$ cat src/rtl/vram_arbiter.sv
`default_nettype none
// ============================================================================
// Module   : vram_arbiter
// Purpose  : Shares one single-port synchronous video RAM between the SVGA
//            display fetch path and a CPU access port. One byte is fetched
//            per 8-pixel group and shifted out MSB first as a 1-bit pixel
//            stream. The CPU gets every RAM cycle the display does not need.
// Ports    : clk, rst               - dot clock, synchronous active-high reset
//            hcount, vcount, vis    - position and visible flag from sync gen
//            cpu_req/we/addr/wdata  - CPU request, held until cpu_ack
//            cpu_ack, cpu_rdata     - one-cycle completion pulse, read data
//            ram_addr/we/wdata      - registered RAM control
//            ram_rdata              - RAM read data, one cycle after ram_addr
//            pix_out, pix_vis       - serialized pixel and aligned vis
// Options  : VRAM_CPU_BLANK_ONLY_EN - when defined, the CPU is granted only
//            while vis==0 (tear-free updates during blanking).
// Revision : 1.0 - initial release
// ============================================================================
module vram_arbiter #(
  parameter int H_VISIBLE      = 800,
  parameter int V_VISIBLE      = 600,
  parameter int H_TOTAL        = 1056,
  parameter int V_TOTAL        = 628,
  parameter int ADDR_W         = 16,
  parameter int BYTES_PER_LINE = H_VISIBLE / 8
) (
  input  logic              clk,
  input  logic              rst,
  input  logic [15:0]       hcount,
  input  logic [15:0]       vcount,
  input  logic              vis,
  input  logic              cpu_req,
  input  logic              cpu_we,
  input  logic [ADDR_W-1:0] cpu_addr,
  input  logic [7:0]        cpu_wdata,
  output logic              cpu_ack,
  output logic [7:0]        cpu_rdata,
  output logic [ADDR_W-1:0] ram_addr,
  output logic              ram_we,
  output logic [7:0]        ram_wdata,
  input  logic [7:0]        ram_rdata,
  output logic              pix_out,
  output logic              pix_vis
);

  localparam logic [15:0] GROUPS_PER_LINE = 16'(H_TOTAL / 8);
  localparam logic [15:0] LAST_LINE       = 16'(V_TOTAL - 1);
  localparam logic [15:0] ROWS_VIS        = 16'(V_VISIBLE);
  localparam logic [15:0] GROUPS_VIS      = 16'(BYTES_PER_LINE);

  typedef enum logic [1:0] {
    S_IDLE  = 2'd0,
    S_ISSUE = 2'd1,
    S_WAIT  = 2'd2,
    S_ACK   = 2'd3
  } state_t;

  state_t     state;
  logic       op_we;       // latched direction of the access in flight
  logic       fetch_pend;  // a display fetch was issued in this group slot
  logic [7:0] pending;     // fetched byte waiting for its group to start
  logic [7:0] shift;       // serializer, MSB is the next pixel

  // Group-phase decode: decision edge, data capture edge, serializer load edge
  logic decide, capture, load;
  assign decide  = (hcount[2:0] == 3'd5);
  assign capture = (hcount[2:0] == 3'd7);
  assign load    = (hcount[2:0] == 3'd0);

  // The fetch always targets the group after the current one; the last
  // group of a line rolls over to group 0 of the next line.
  logic [15:0]       grp_inc, grp_next, row_next;
  logic              grp_wrap, do_fetch;
  logic [ADDR_W-1:0] fetch_addr;

  assign grp_inc  = {3'b000, hcount[15:3]} + 16'd1;
  assign grp_wrap = (grp_inc == GROUPS_PER_LINE);
  assign grp_next = grp_wrap ? 16'd0 : grp_inc;
  assign row_next = !grp_wrap              ? vcount :
                    (vcount == LAST_LINE)  ? 16'd0  : vcount + 16'd1;
  assign do_fetch = (grp_next < GROUPS_VIS) && (row_next < ROWS_VIS);
  assign fetch_addr = ADDR_W'(row_next) * ADDR_W'(BYTES_PER_LINE)
                    + ADDR_W'(grp_next);

  // The CPU never starts on a decision edge, so the display bus cycle that
  // follows it is always free.
  logic grant;
`ifdef VRAM_CPU_BLANK_ONLY_EN
  assign grant = cpu_req && !decide && !vis;
`else
  assign grant = cpu_req && !decide;
`endif

  always_ff @(posedge clk) begin
    if (rst) begin
      state      <= S_IDLE;
      op_we      <= 1'b0;
      ram_addr   <= '0;
      ram_we     <= 1'b0;
      ram_wdata  <= 8'h00;
      cpu_ack    <= 1'b0;
      cpu_rdata  <= 8'h00;
      fetch_pend <= 1'b0;
      pending    <= 8'h00;
      shift      <= 8'h00;
      pix_out    <= 1'b0;
      pix_vis    <= 1'b0;
    end else begin
      // CPU access sequencer
      case (state)
        S_IDLE: begin
          if (grant) begin
            ram_addr  <= cpu_addr;
            ram_we    <= cpu_we;
            ram_wdata <= cpu_wdata;
            op_we     <= cpu_we;
            state     <= S_ISSUE;
          end
        end
        S_ISSUE: begin
          ram_we <= 1'b0;
          state  <= S_WAIT;
        end
        S_WAIT: begin
          if (!op_we) cpu_rdata <= ram_rdata;
          cpu_ack <= 1'b1;
          state   <= S_ACK;
        end
        S_ACK: begin
          cpu_ack <= 1'b0;
          state   <= S_IDLE;
        end
        default: state <= S_IDLE;
      endcase

      // Display fetch. Cannot collide with a CPU issue: on a decision edge
      // the sequencer is either idle (grant blocked) or past its bus cycle.
      if (decide) begin
        fetch_pend <= do_fetch;
        if (do_fetch) begin
          ram_addr <= fetch_addr;
          ram_we   <= 1'b0;
        end
      end

      // Slots without a fetch contribute blank pixels
      if (capture) pending <= fetch_pend ? ram_rdata : 8'h00;

      // Serializer: pix_out shows the pixel of the previous cycle's hcount
      if (load) begin
        shift   <= {pending[6:0], 1'b0};
        pix_out <= vis & pending[7];
      end else begin
        shift   <= {shift[6:0], 1'b0};
        pix_out <= vis & shift[7];
      end
      pix_vis <= vis;
    end
  end

endmodule
`default_nettype wire
$ cat config.mk
export PLATFORM = ihp-sg13g2
export DESIGN_NAME = vram_arbiter
export DESIGN_NICKNAME = d
export VERILOG_FILES = /design/src/rtl/vram_arbiter.sv
export SDC_FILE = /design/constraint.sdc
export NUM_CORES = 1
export LEC_CHECK = 0
export ABC_CLOCK_PERIOD_IN_PS = 3700
export BUFFER_PORTS_ARGS = -buffer_cell sg13g2_buf_1
export CAP_MARGIN = 5
export CORE_AREA = 18 18 181 184
export CTS_CLUSTER_SIZE = 8
export DETAILED_ROUTE_END_ITERATION = 10
export DIE_AREA = 0 0 199 202
export GPL_ROUTABILITY_DRIVEN = 0
export PLACE_DENSITY_LB_ADDON = 0.25
export SLEW_MARGIN = 0
export SYNTH_ARGS = -nofsm -noshare
export SYNTH_HDL_FRONTEND = slang
export SYNTH_SLANG_ARGS = --single-unit
$ cat constraint.sdc
create_clock -name clk -period 3.7 [get_ports clk]
set_clock_uncertainty 0.05 [all_clocks]
set_input_delay 0.74 -clock clk [delete_from_list [all_inputs] [get_ports clk]]
set_output_delay 0.74 -clock clk [all_outputs]
set_load 0.01 [all_outputs]
# After elaboration in Yosys (flattened, before gate mapping)
# Cells that the tools add are included.
[classes]
addsub = 3
multipliers = 1
order_cmp = 2
eq_ne = 8
mux = 17
n_bitwise = 3
reduce_logical = 8
[op_table]
columns = ["op", "count"]
rows = [
  ["16-bit 2-to-1 mux", 6],
  ["16-bit by 1-bit adder with 16-bit output, second input constant", 1],
  ["16-bit by 14-bit adder with 16-bit output", 1],
  ["16-bit by 10-bit equality test with 1-bit output, second input constant", 1],
  ["16-bit by 10-bit < comparator with 1-bit output, second input constant", 1],
  ["16-bit by 5-bit multiplier with 14-bit output, second input constant", 1],
  ["8-bit 2-to-1 mux", 2],
  ["13-bit by 1-bit adder with 14-bit output, second input constant", 1],
  ["14-bit by 8-bit equality test with 1-bit output, second input constant", 1],
  ["14-bit by 7-bit < comparator with 1-bit output, second input constant", 1],
  ["14-bit 2-to-1 mux", 1],
  ["2-bit one-hot mux with 4 select lines", 1],
  ["3-bit equality test, second input constant", 2],
  ["2-bit equality test, second input constant", 2],
  ["1-bit 2-to-1 mux", 4],
  ["1-bit one-hot mux with 2 select lines", 2],
  ["2-bit AND reduction", 2],
  ["3-bit zero test", 1],
  ["1-bit AND", 2],
  ["2-bit by 1-bit equality test with 1-bit output, second input constant", 1],
  ["1-bit logical AND", 2],
  ["2-bit zero test", 1],
  ["2-bit 2-to-1 mux", 1],
  ["2-bit != test, second input constant", 1],
  ["other kinds (3)", 3],
]
[totals]
reg_bits = 56
input_bits = 69
output_inout_bits = 36
word_cells = 54

# Depth between registers and ports, before layout
# Gate-level depths: netlist (run 1).
[logic_depth]
ltp_word = 7
mapped_depth = 21

# Worst setup path after synthesis (run 1)
# Ideal clock, no wire load.
[synth_path]
kind = "input -> register"
start = "in hcount[6]"
end = "reg ram_addr[14]"
setup_time_ps = 121
arrival_time_ps = 3292
slack_ps = 237
stages = 19
cell_sequence = "buf_8 > nand4_1 > or4_1 > buf_4 > a21oi_2 > nand4_1 > nand2_1 > buf_4 > xor2_1 > xnor2_1 > a221oi_1 > o21ai_1 > a221oi_1 > nand4_1 > a221oi_1 > nor4_1 > o21ai_1 > and4_1 > nor3_2"
[synth_between]
elab_chain_cells = 7
word_cells_on_any_way = 11
classes_between = "add/sub (2); mul (1); order compare (2); eq/ne (1); mux (4); reduce/logical (1)"
[synth_lines]
columns = ["item", "line_no", "rtl"]
rows = [
  ["start, declared", "29", "input logic [15:0] hcount,"],
  ["13-bit by 1-bit adder with 14-bit output (*)", "76", "assign grp_inc = {3'b000, hcount[15:3]} + 16'd1;"],
  ["14-bit by 8-bit equality test with 1-bit output", "77", "assign grp_wrap = (grp_inc == GROUPS_PER_LINE);"],
  ["16-bit 2-to-1 mux or 14-bit 2-to-1 mux (tied branches)", "79, 78", ""],
  ["16-bit by 5-bit multiplier with 14-bit output, or another cell as far along", "82", "assign fetch_addr = ADDR_W'(row_next) * ADDR_W'(BYTES_PER_LINE)"],
  ["16-bit by 14-bit adder with 16-bit output or 1-bit logical AND (tied branches)", "83, 81", ""],
  ["16-bit 2-to-1 mux (*)", "140", "if (do_fetch) begin"],
  ["16-bit 2-to-1 mux (*)", "138", "if (decide) begin"],
  ["end signal, assigned", "113", "ram_addr <= cpu_addr;"],
  ["end signal, assigned", "141", "ram_addr <= fetch_addr;"],
  ["end, declared", "38", "output logic [ADDR_W-1:0] ram_addr,"],
]
# Every way passes the cells marked *; elsewhere a longest branch is shown, timed or not.
# A chain may end at the register's enable or synchronous reset.

# Worst setup path after layout (run 1)
[layout_path]
start = "in hcount[8]"
end = "reg ram_addr[14]"
# The elaborated chain is that of the path after synthesis.

==> results.cfg, run 1 <==
[outcome]
outcome = complete, no violations

[layout]
fin_nets = 984
drive_above_1_share_pct = 4.16
antenna_cells = 0
area_delta_synth_final_pct = 18.5
stdcell_area_sq_mm = 0.0108
finalNonFillerCells = 914

[detailed_routing]
metal4WireLength_um = 357
wl_metal3_mm = 9.42
drt_wl_total_mm = 20.5
wl_metal2_mm = 10.7
final_antenna_net_count = 0
via_per_inst = 5.71
avgRoutedWirePerCell_um = 22.5
dr_total_vias = 5221
drt_iter0_drc = 233
highest_layer = Metal4
drcViolationCount = 0
drt_pass1_iterations = 4

[clock_tree]
cts_root_buf = buf_8
cts_tree = built
cts_buffer_depth = 2
cts.clk_slew.worst_paths_ns = 0.03
htreeDepth = 3
numCtsBuffers = 9
clock_latency_ns = 0.18
clock_sinks = 55
ctsHoldBuffers = 0

[power_and_ir_drop]
combinationalPowerShare_pct = 26.4
power_leakage_uw = 1.01
seqPwrFrac_pct = 53.5
powerDensity_mw_per_mm2 = 147
p_int_uw = 1200
irDropWorstVdd_uv = 4950
p_switching_uw = 379
clkPwrFrac_pct = 20.1
switching_share_pct = 23.9

[logic_synthesis]
synth_top_area_cell = dfrbpq_1
synth_area_sq_mm = 0.00908
synthTopCellsByCount = 102 x nand2_1, 78 x a21oi_1, 55 x dfrbpq_1
syn_inst = 696
synthMostInstantiatedCell = nand2_1
synth.distinct_cells = 38
syn_area_per_cell_sq_um = 13.1
synth_top_area_share_pct = 29.7
synth-seq-cells = 55
ys.flop_type = dfrbpq_1
synth.area.top_cells = dfrbpq_1 30%, nand2_1 8.2%, a21oi_1 7.8%
yosys_warnings = 1
seq_area_frac_synth_pct = 29.7

[floorplanning]
taps = 0
die_x_um = 199
start_util_pct = 34.3
die_h_um = 202
die_area_sq_mm = 0.0402
core-area_sq_mm = 0.0264
ios = 105
num_rows = 43

[setup_path]
path_max_fanout = 6
arrival_ns = 3.51
r2r_start = state[1]
worstSetupPathType = in -> reg
reg2reg_depth = 6
r2r-end = ram_addr[7]
cp_slowest_cell = nor4_2
worstSetupStartpointType = input port
crit_required_ns = 3.71
cp_cell_sequence = buf_1 > nand3b_1 > nor4_2 > nand3_1 > o21ai_1 > buf_1 > a221oi_1 > buf_2 > o21ai_1 > a21oi_1 > or2_1 > a221oi_1 > buf_2 > o21ai_1 > a21oi_1 > a21oi_1 > or4_2 > a21oi_1 > and4_1 > nor3_2
crit_path_max_incr_delay_ns = 0.28
cp_common_cell = a21oi_1
worstSetupEndpointType = flip-flop
r2r_setup_slack_ns = 2.03

[worst_hold_path]
worstHoldPathCells = 1
hp-start = pending[0]
holdCritPathClass = reg -> reg
whs_endpoint = shift[1]

[sta]
period_share_pct = 94.5
drv_fanout = 0
finalMaxSlewViolations = 0
fmax_mhz = 286
max_slew_margin_pct = 76.7
hold_viol_final = 0
worst_pin_slew_ns = 0.584
finalSetupViolCount = 0
period_minus_slack_ns = 3.50

[grt]
antenna_found_initial = 0
grt_overflow = 0
grt_util_all_layers_pct = 6.67
grt_pass1_vias = 5257
grt_pass1_wl_mm = 32.5
grt_max_degree = 9

[place]
portBuffers = 104
place_hpwl_mm = 17.2
placed_cell_area_sq_mm = 0.0103
place_inst = 884

[flow_run]
cap_violations = 0
[cell usage in the layout (no fill, tap or decap), types with 17 or more instances in the layout]
cell type,instances
nor2_1,47
a22oi_1,20
inv_1,21
o21ai_1,49
tiehi,55
nand4_1,18
nand2_1,101
xor2_1,17
nand3_1,29
a21oi_1,78
dfrbpq_1,55
and2_1,17
nor3_1,23
xnor2_1,45
buf_1,196
[metrics by stage]
stage                     hold WS (ns)  total power, uW  setup WS [ns]  TNS [ns]  utilization (%)
final                            0.233             1580          0.202         0             40.7
after global placement           0.223             1260         0.0133         0             39.1
after global routing             0.247             1660        -0.0171   -0.0171             40.7
after detailed placement         0.223             1260        -0.0691    -0.111             39.1
after CTS                        0.234             1580          0.122         0             39.9
after floorplan                  0.209             1150          0.237         0                -
[timing repair]
item,4_1_cts,5_1_grt
endpoints found under the setup margin,0,5
gates resized for setup,0,9
setup buffers,0,20
[power by group through the flow]
stage / sequential [uW] / combinational, uW / clock, uW
after floorplan: 857 / 296 / 0
after global placement: 854 / 404 / 0
after detailed placement: 854 / 405 / 0
after CTS: 846 / 407 / 329
after global routing: 848 / 471 / 346
final: 846 / 417 / 317
[critical path, delay by kind of cell]
kind / cells / cell delay [ns]
buffers and inverters: 4 / 0.45
AO/OA/AOI/OAI: 9 / 1.04
AND/OR/NAND/NOR: 7 / 1.26
[logic make-up after synthesis]
group,synth area share (%)
xor gates and xnor gates,9.91
DFF,29.7
other,0.0799
AOI/OAI and AO/OA,19.3
muxes,3.84
and+or+nand+nor,30.1
buffers and inverters,7.15
[how the worst max path moves through the flow]
stage,start,slack [ns],cells past startpoint,endpoint
finish,hcount[8],0.20,20,ram_addr[14]
global route,hcount[5],-0.02,23,ram_addr[14]
CTS,vcount[12],0.12,18,ram_addr[14]
detailed placement,vcount[12],-0.07,18,ram_addr[14]
floorplan,hcount[6],0.24,19,ram_addr[14]
global placement,vcount[12],0.01,18,ram_addr[14]
[area by class of cell]
cell class | instances | area (sq um)
timing repair buffer | 209 | 1570
inverter | 20 | 109
sequential | 55 | 2690
tie | 55 | 399
fill | 1756 | 15700
multi-input combinational | 565 | 5770
clock buffer | 9 | 212
clock inverter | 1 | 5.44
[per-layer routing]
layer | vias to the layer above | global-route usage (%)
Metal1 | 2852 | -
Metal2 | 2303 | 16.3
Metal3 | 66 | 10.9
Metal4 | 0 | 0
Metal5 | - | 0
[flip-flops by register name (all words and copies together), names as in the netlist]
register,flops
shift,7
ram_addr,16
cpu_ack,1
pix_vis,1
fetch_pend,1
state,2
pending,8
ram_wdata,8
op_we,1
ram_we,1
cpu_rdata,8
pix_out,1
No activity file was read; power rests on OpenSTA's default activity.
==> run 2, diff against run 1 <==
GPL_TIMING_DRIVEN = 0   (was default)
==> run 2 against run 1 <==
Compared with the run above: hold slack improved by 0.0026 ns; utilization up 1.9 points; combinational power grew 9.8%; count of clock-buffer cells in the layout unchanged; first-iteration DRC count grew 37%; worst setup slack lost 0.075 ns; global-route usage increased by 0.60 points; critical endpoint unchanged; largest cell class unchanged; largest power group unchanged.
==> results.cfg, run 2 (synthesis gave the netlist of run 1 again) <==
[setup_path]
worstSetupPathType = in -> reg
cp.depth = 23
path_max_fanout = 5
arrival_ns = 3.58
cp_cell_sequence = buf_2 > or4_1 > buf_2 > nor4_2 > buf_2 > buf_2 > nand2_1 > nor4_2 > a21oi_2 > a21oi_2 > xnor2_1 > a221oi_1 > buf_2 > o21ai_1 > buf_1 > nand4_1 > nand4_1 > a221oi_1 > buf_2 > or4_2 > a21oi_2 > and4_1 > nor3_2
reg2reg_depth = 9
cp_top_family = simple AND/OR/NAND/NOR gates
worstSetupStartpointType = input port
cp_num_buf_inv = 7
cp_common_cell = buf_2
crit_required_ns = 3.71
crit_path_max_incr_delay_ns = 0.25
worstSetupEndpointType = flip-flop
cp_slowest_cell = or4_1

[grt]
grt_util_all_layers_pct = 7.27
grt_overflow = 0
antenna_found_initial = 0
grt_max_degree = 9
grt_pass1_wl_mm = 34.6
grt_pass1_vias = 5437

[worst_hold_path]
holdCritPathClass = reg -> reg
worstHoldPathCells = 2

[layout]
finalNonFillerCells = 948
antenna_cells = 0
drive_above_1_share_pct = 8.44
fin_util_pct = 42.6
area_delta_synth_final_pct = 24.1
final_cell_mix = 198 x buf_1, 100 x nand2_1, 72 x a21oi_1
fin_nets = 1018
final_common_cell = buf_1
top_register = ram_addr
largest_register_ffs = 16

[place]
place_hpwl_mm = 18.2
place_inst = 876
portBuffers = 94

[detailed_routing]
drt_pass1_iterations = 5
drt_wl_total_mm = 22.6
final_antenna_net_count = 0
drcViolationCount = 0
drt_iter0_drc = 320
dr_total_vias = 5530
avgRoutedWirePerCell_um = 23.9
via_per_inst = 5.83

[floorplanning]
taps = 0
ios = 105
die_x_um = 199
core-area_sq_mm = 0.0264
die_h_um = 202
start_util_pct = 34.3
num_rows = 43
die_area_sq_mm = 0.0402

[sta]
drv_fanout = 0
period_share_pct = 96.5
finalSetupViolCount = 0
hold_viol_final = 0
worst_pin_slew_ns = 0.378
finalMaxSlewViolations = 0
max_slew_margin_pct = 84.9
period_minus_slack_ns = 3.57
fmax_mhz = 280

[clock_tree]
clock_latency_ns = 0.18
numCtsBuffers = 9
clock_sinks = 55
htreeDepth = 3
cts.clk_slew.worst_paths_ns = 0.03
cts_tree = built
cts_root_buf = buf_8
cts_buffer_depth = 2

[power_and_ir_drop]
powerDensity_mw_per_mm2 = 144
power_leakage_uw = 0.983
irDropWorstVdd_uv = 1550
total_power_uw = 1620

[flow_run]
cap_violations = 0

[outcome]
outcome = complete, no violations
==> run 2: worst paths after layout <==
path / slack (ns) / from / endpoint
min: 0.24 / shift[5] / shift[6]
min reg2reg: 0.24 / shift[5] / shift[6]
max reg2reg: 1.99 / state[1] / ram_wdata[2]
max: 0.13 / hcount[15] / ram_addr[14]
==> run 2: cell type report <==
type                       instances  area (sq um)
multi-input combinational        565          5830
fill                            1717         15200
clock buffer                       9           212
sequential                        55          2690
buffer                            55           557
timing repair buffer             188          1460
tie                               55           399
inverter                          20           109
clock inverter                     1          5.44
==> run 2: routing by layer <==
| layer | wire length [um] | share of wire [%] | track usage, % | vias up |
|---|---|---|---|---|
| Metal1 | - | - | - | 2926 |
| Metal2 | 11700 | 52 | 18.0 | 2464 |
| Metal3 | 10200 | 45 | 11.7 | 140 |
| Metal4 | 687 | 3.0 | 0 | 0 |
| Metal5 | 0 | 0 | 0 | - |
==> run 2: per-stage QoR <==
stage | setup TNS [ns] | setup WS, ns | cell area [sq um] | hold slack, ns
6_report | 0 | 0.128 | 11300 | 0.235
5_1_grt | -0.218 | -0.0726 | 11300 | 0.239
4_1_cts | 0 | 0.00540 | 10800 | 0.234
3_5_place_dp | -3.27 | -0.462 | 10400 | 0.226
3_3_place_gp | -1.65 | -0.386 | 10200 | 0.224
2_1_floorplan | 0 | 0.237 | 9470 | 0.209
==> run 2: worst reg2reg max path: stages, from the launching register on <==
cell and delay (ns):
dfrbpq_1 0.17, buf_1 0.12, nor3_1 0.11, buf_1 0.24
buf_1 0.17, buf_1 0.20, buf_1 0.16, buf_1 0.19
nand2_1 0.09, a21oi_1 0.07
==> run 2: repair_timing <==
item                                    4_1_cts  5_1_grt
pin swaps                                    15       45
setup buffers                                18       45
endpoints found under the setup margin       10       12
hold buffers                                  0        0
resized for setup                             4       37
==> run 2: power by group <==
part           internal [uW]  total (uW)  switching (uW)
combinational            205         458             252
sequential               838         846            7.95
clock                    180         321             140
total                   1220        1620             401
==> run 3, diff against run 2 <==
HOLD_SLACK_MARGIN = 0.06   (was default)
SETUP_SLACK_MARGIN = 0.15   (was default)
==> run 3 against run 2 <==
Compared with the run above: register-to-register slack about the same; flip-flop and latch count unchanged; utilization grew 1.0 points; non-clock buffer count is 24 higher; routed wire length increased by 1.7%; sequential power about the same; design area increased by 2.4%; final cell count is 2.5% higher; first-iteration DRC count increased by 4.1%; critical path type unchanged; critical endpoint unchanged.
==> results.cfg, run 3 (synthesis gave the netlist of run 1 again) <==
[layout]
fin_nets = 1042
final_cell_mix = 219 x buf_1, 99 x nand2_1, 71 x a21oi_1
largest_register_ffs = 16
area_delta_synth_final_pct = 27.0
top_register = ram_addr
stdcell_area_sq_mm = 0.0115
antenna_cells = 0
final_common_cell = buf_1
finalNonFillerCells = 972
nFillCells = 1698
drive_above_1_share_pct = 9.05

[sta]
period_minus_slack_ns = 3.63
period_share_pct = 98.1
worst_pin_slew_ns = 0.378
hold_viol_final = 0
finalSetupViolCount = 0
drv_fanout = 0
rsz0062_at_grt = yes
max_slew_margin_pct = 84.9
fmax_mhz = 276
finalMaxSlewViolations = 0

[clock_tree]
numCtsBuffers = 9
htreeDepth = 3
cts.clk_slew.worst_paths_ns = 0.03
clock_latency_ns = 0.18
cts_root_buf = buf_8
clock_sinks = 55
cts_buffer_depth = 2
cts_tree = built

[outcome]
outcome = complete, no violations

[worst_hold_path]
worstHoldPathCells = 2
holdCritPathClass = reg -> reg
whs_endpoint = shift[6]
hp-start = shift[5]

[flow_run]
cap_violations = 0

[grt]
grt_util_all_layers_pct = 7.48
grt_pass1_vias = 5610
grt_max_degree = 9
grt_pass1_wl_mm = 35.7
antenna_found_initial = 0
grt_overflow = 0

[detailed_routing]
drt_iter0_drc = 333
dr_total_vias = 5634
metal4WireLength_um = 807
via_per_inst = 5.80
wl_metal2_mm = 11.9
drcViolationCount = 0
final_antenna_net_count = 0
wl_metal3_mm = 10.3
avgRoutedWirePerCell_um = 23.7
drt_pass1_iterations = 5
drt_wl_total_mm = 23.0

[setup_path]
cp_top_family = simple AND/OR/NAND/NOR gates
crit_required_ns = 3.71
path_max_fanout = 5
worstSetupEndpointType = flip-flop
crit_path_max_incr_delay_ns = 0.26
r2r_setup_slack_ns = 2.00
cp_cell_sequence = buf_8 > or4_1 > or4_1 > buf_8 > a21oi_2 > nand4_1 > buf_2 > nand2_1 > buf_4 > xor2_1 > xnor2_1 > a221oi_1 > buf_2 > o21ai_1 > a221oi_1 > nand4_1 > a221oi_1 > nor4_2 > o21ai_1 > and4_1 > nor3_2
r2r_start = state[1]
cp.depth = 21
cp_common_cell = a221oi_1
r2r-end = ram_wdata[2]
worstSetupStartpointType = input port
cp_slowest_cell = or4_1
cp_num_buf_inv = 5
worstSetupPathType = in -> reg
arrival_ns = 3.64
reg2reg_depth = 9

[floorplanning]
die_h_um = 202
core-area_sq_mm = 0.0264
ios = 105
die_x_um = 199
num_rows = 43
start_util_pct = 34.3
die_area_sq_mm = 0.0402
taps = 0

[place]
placed_cell_area_sq_mm = 0.0104
portBuffers = 94
place_inst = 876
place_hpwl_mm = 18.2

[power_and_ir_drop]
power_leakage_uw = 0.971
powerDensity_mw_per_mm2 = 142
irDropWorstVdd_uv = 1550
[run 3: power breakdown]
group / internal [uW] / switching [uW]
logic: 213 / 258
registers: 838 / 8.03
clock network: 180 / 141
[run 3: layout make-up]
class / instances / area [sq um] / area share [%]
multi-input combinational: 565 / 5850 / 50.7
sequential: 55 / 2690 / 23.4
timing repair buffer: 212 / 1710 / 14.8
buffer: 55 / 557 / 4.83
tie: 55 / 399 / 3.46
clock buffer: 9 / 212 / 1.84
inverter: 20 / 109 / 0.944
clock inverter: 1 / 5.44 / 0.0472
[run 3: per-layer routing]
metal / share of wire (%) / track usage (%)
Metal2: 52 / 18.7
Metal3: 45 / 11.8
Metal4: 3.5 / 0.0968
Metal5: 0 / 0
[run 3: per-stage QoR]
step           setup TNS, ns  power (uW)  worst slack (ns)  util, %  hold slack [ns]
5_1_grt               -0.379        1720            -0.125     43.6            0.239
6_report                   0        1640            0.0716     43.6            0.235
3_5_place_dp           -3.27        1260            -0.462     39.3            0.226
2_1_floorplan              0        1150             0.237        -            0.209
3_3_place_gp           -1.65        1250            -0.386     38.4            0.224
4_1_cts                    0        1610             0.148     42.0            0.234
[run 3: timing repair]
action,CTS,global route
pin swaps,30,41
setup buffers,58,28
hold buffers,0,0
endpoints found under the setup margin,12,18
gates resized for setup,16,40
cloned,0,0
[run 3: worst min-delay path, delay by kind of cell (launching register included)]
kind               cells  cell delay [ns]
DFF                    1             0.17
AOI/OAI and AO/OA      1             0.05
and+or+nand+nor        1             0.03
[run 3: worst max path at each step]
stage / slack [ns] / to / from
after global routing: -0.12 / ram_addr[14] / hcount[15]
after global placement: -0.39 / ram_addr[13] / hcount[12]
after detailed placement: -0.46 / ram_addr[13] / hcount[12]
after floorplan: 0.24 / ram_addr[14] / hcount[6]
after CTS: 0.15 / ram_addr[15] / hcount[13]
final: 0.07 / ram_addr[14] / hcount[15]
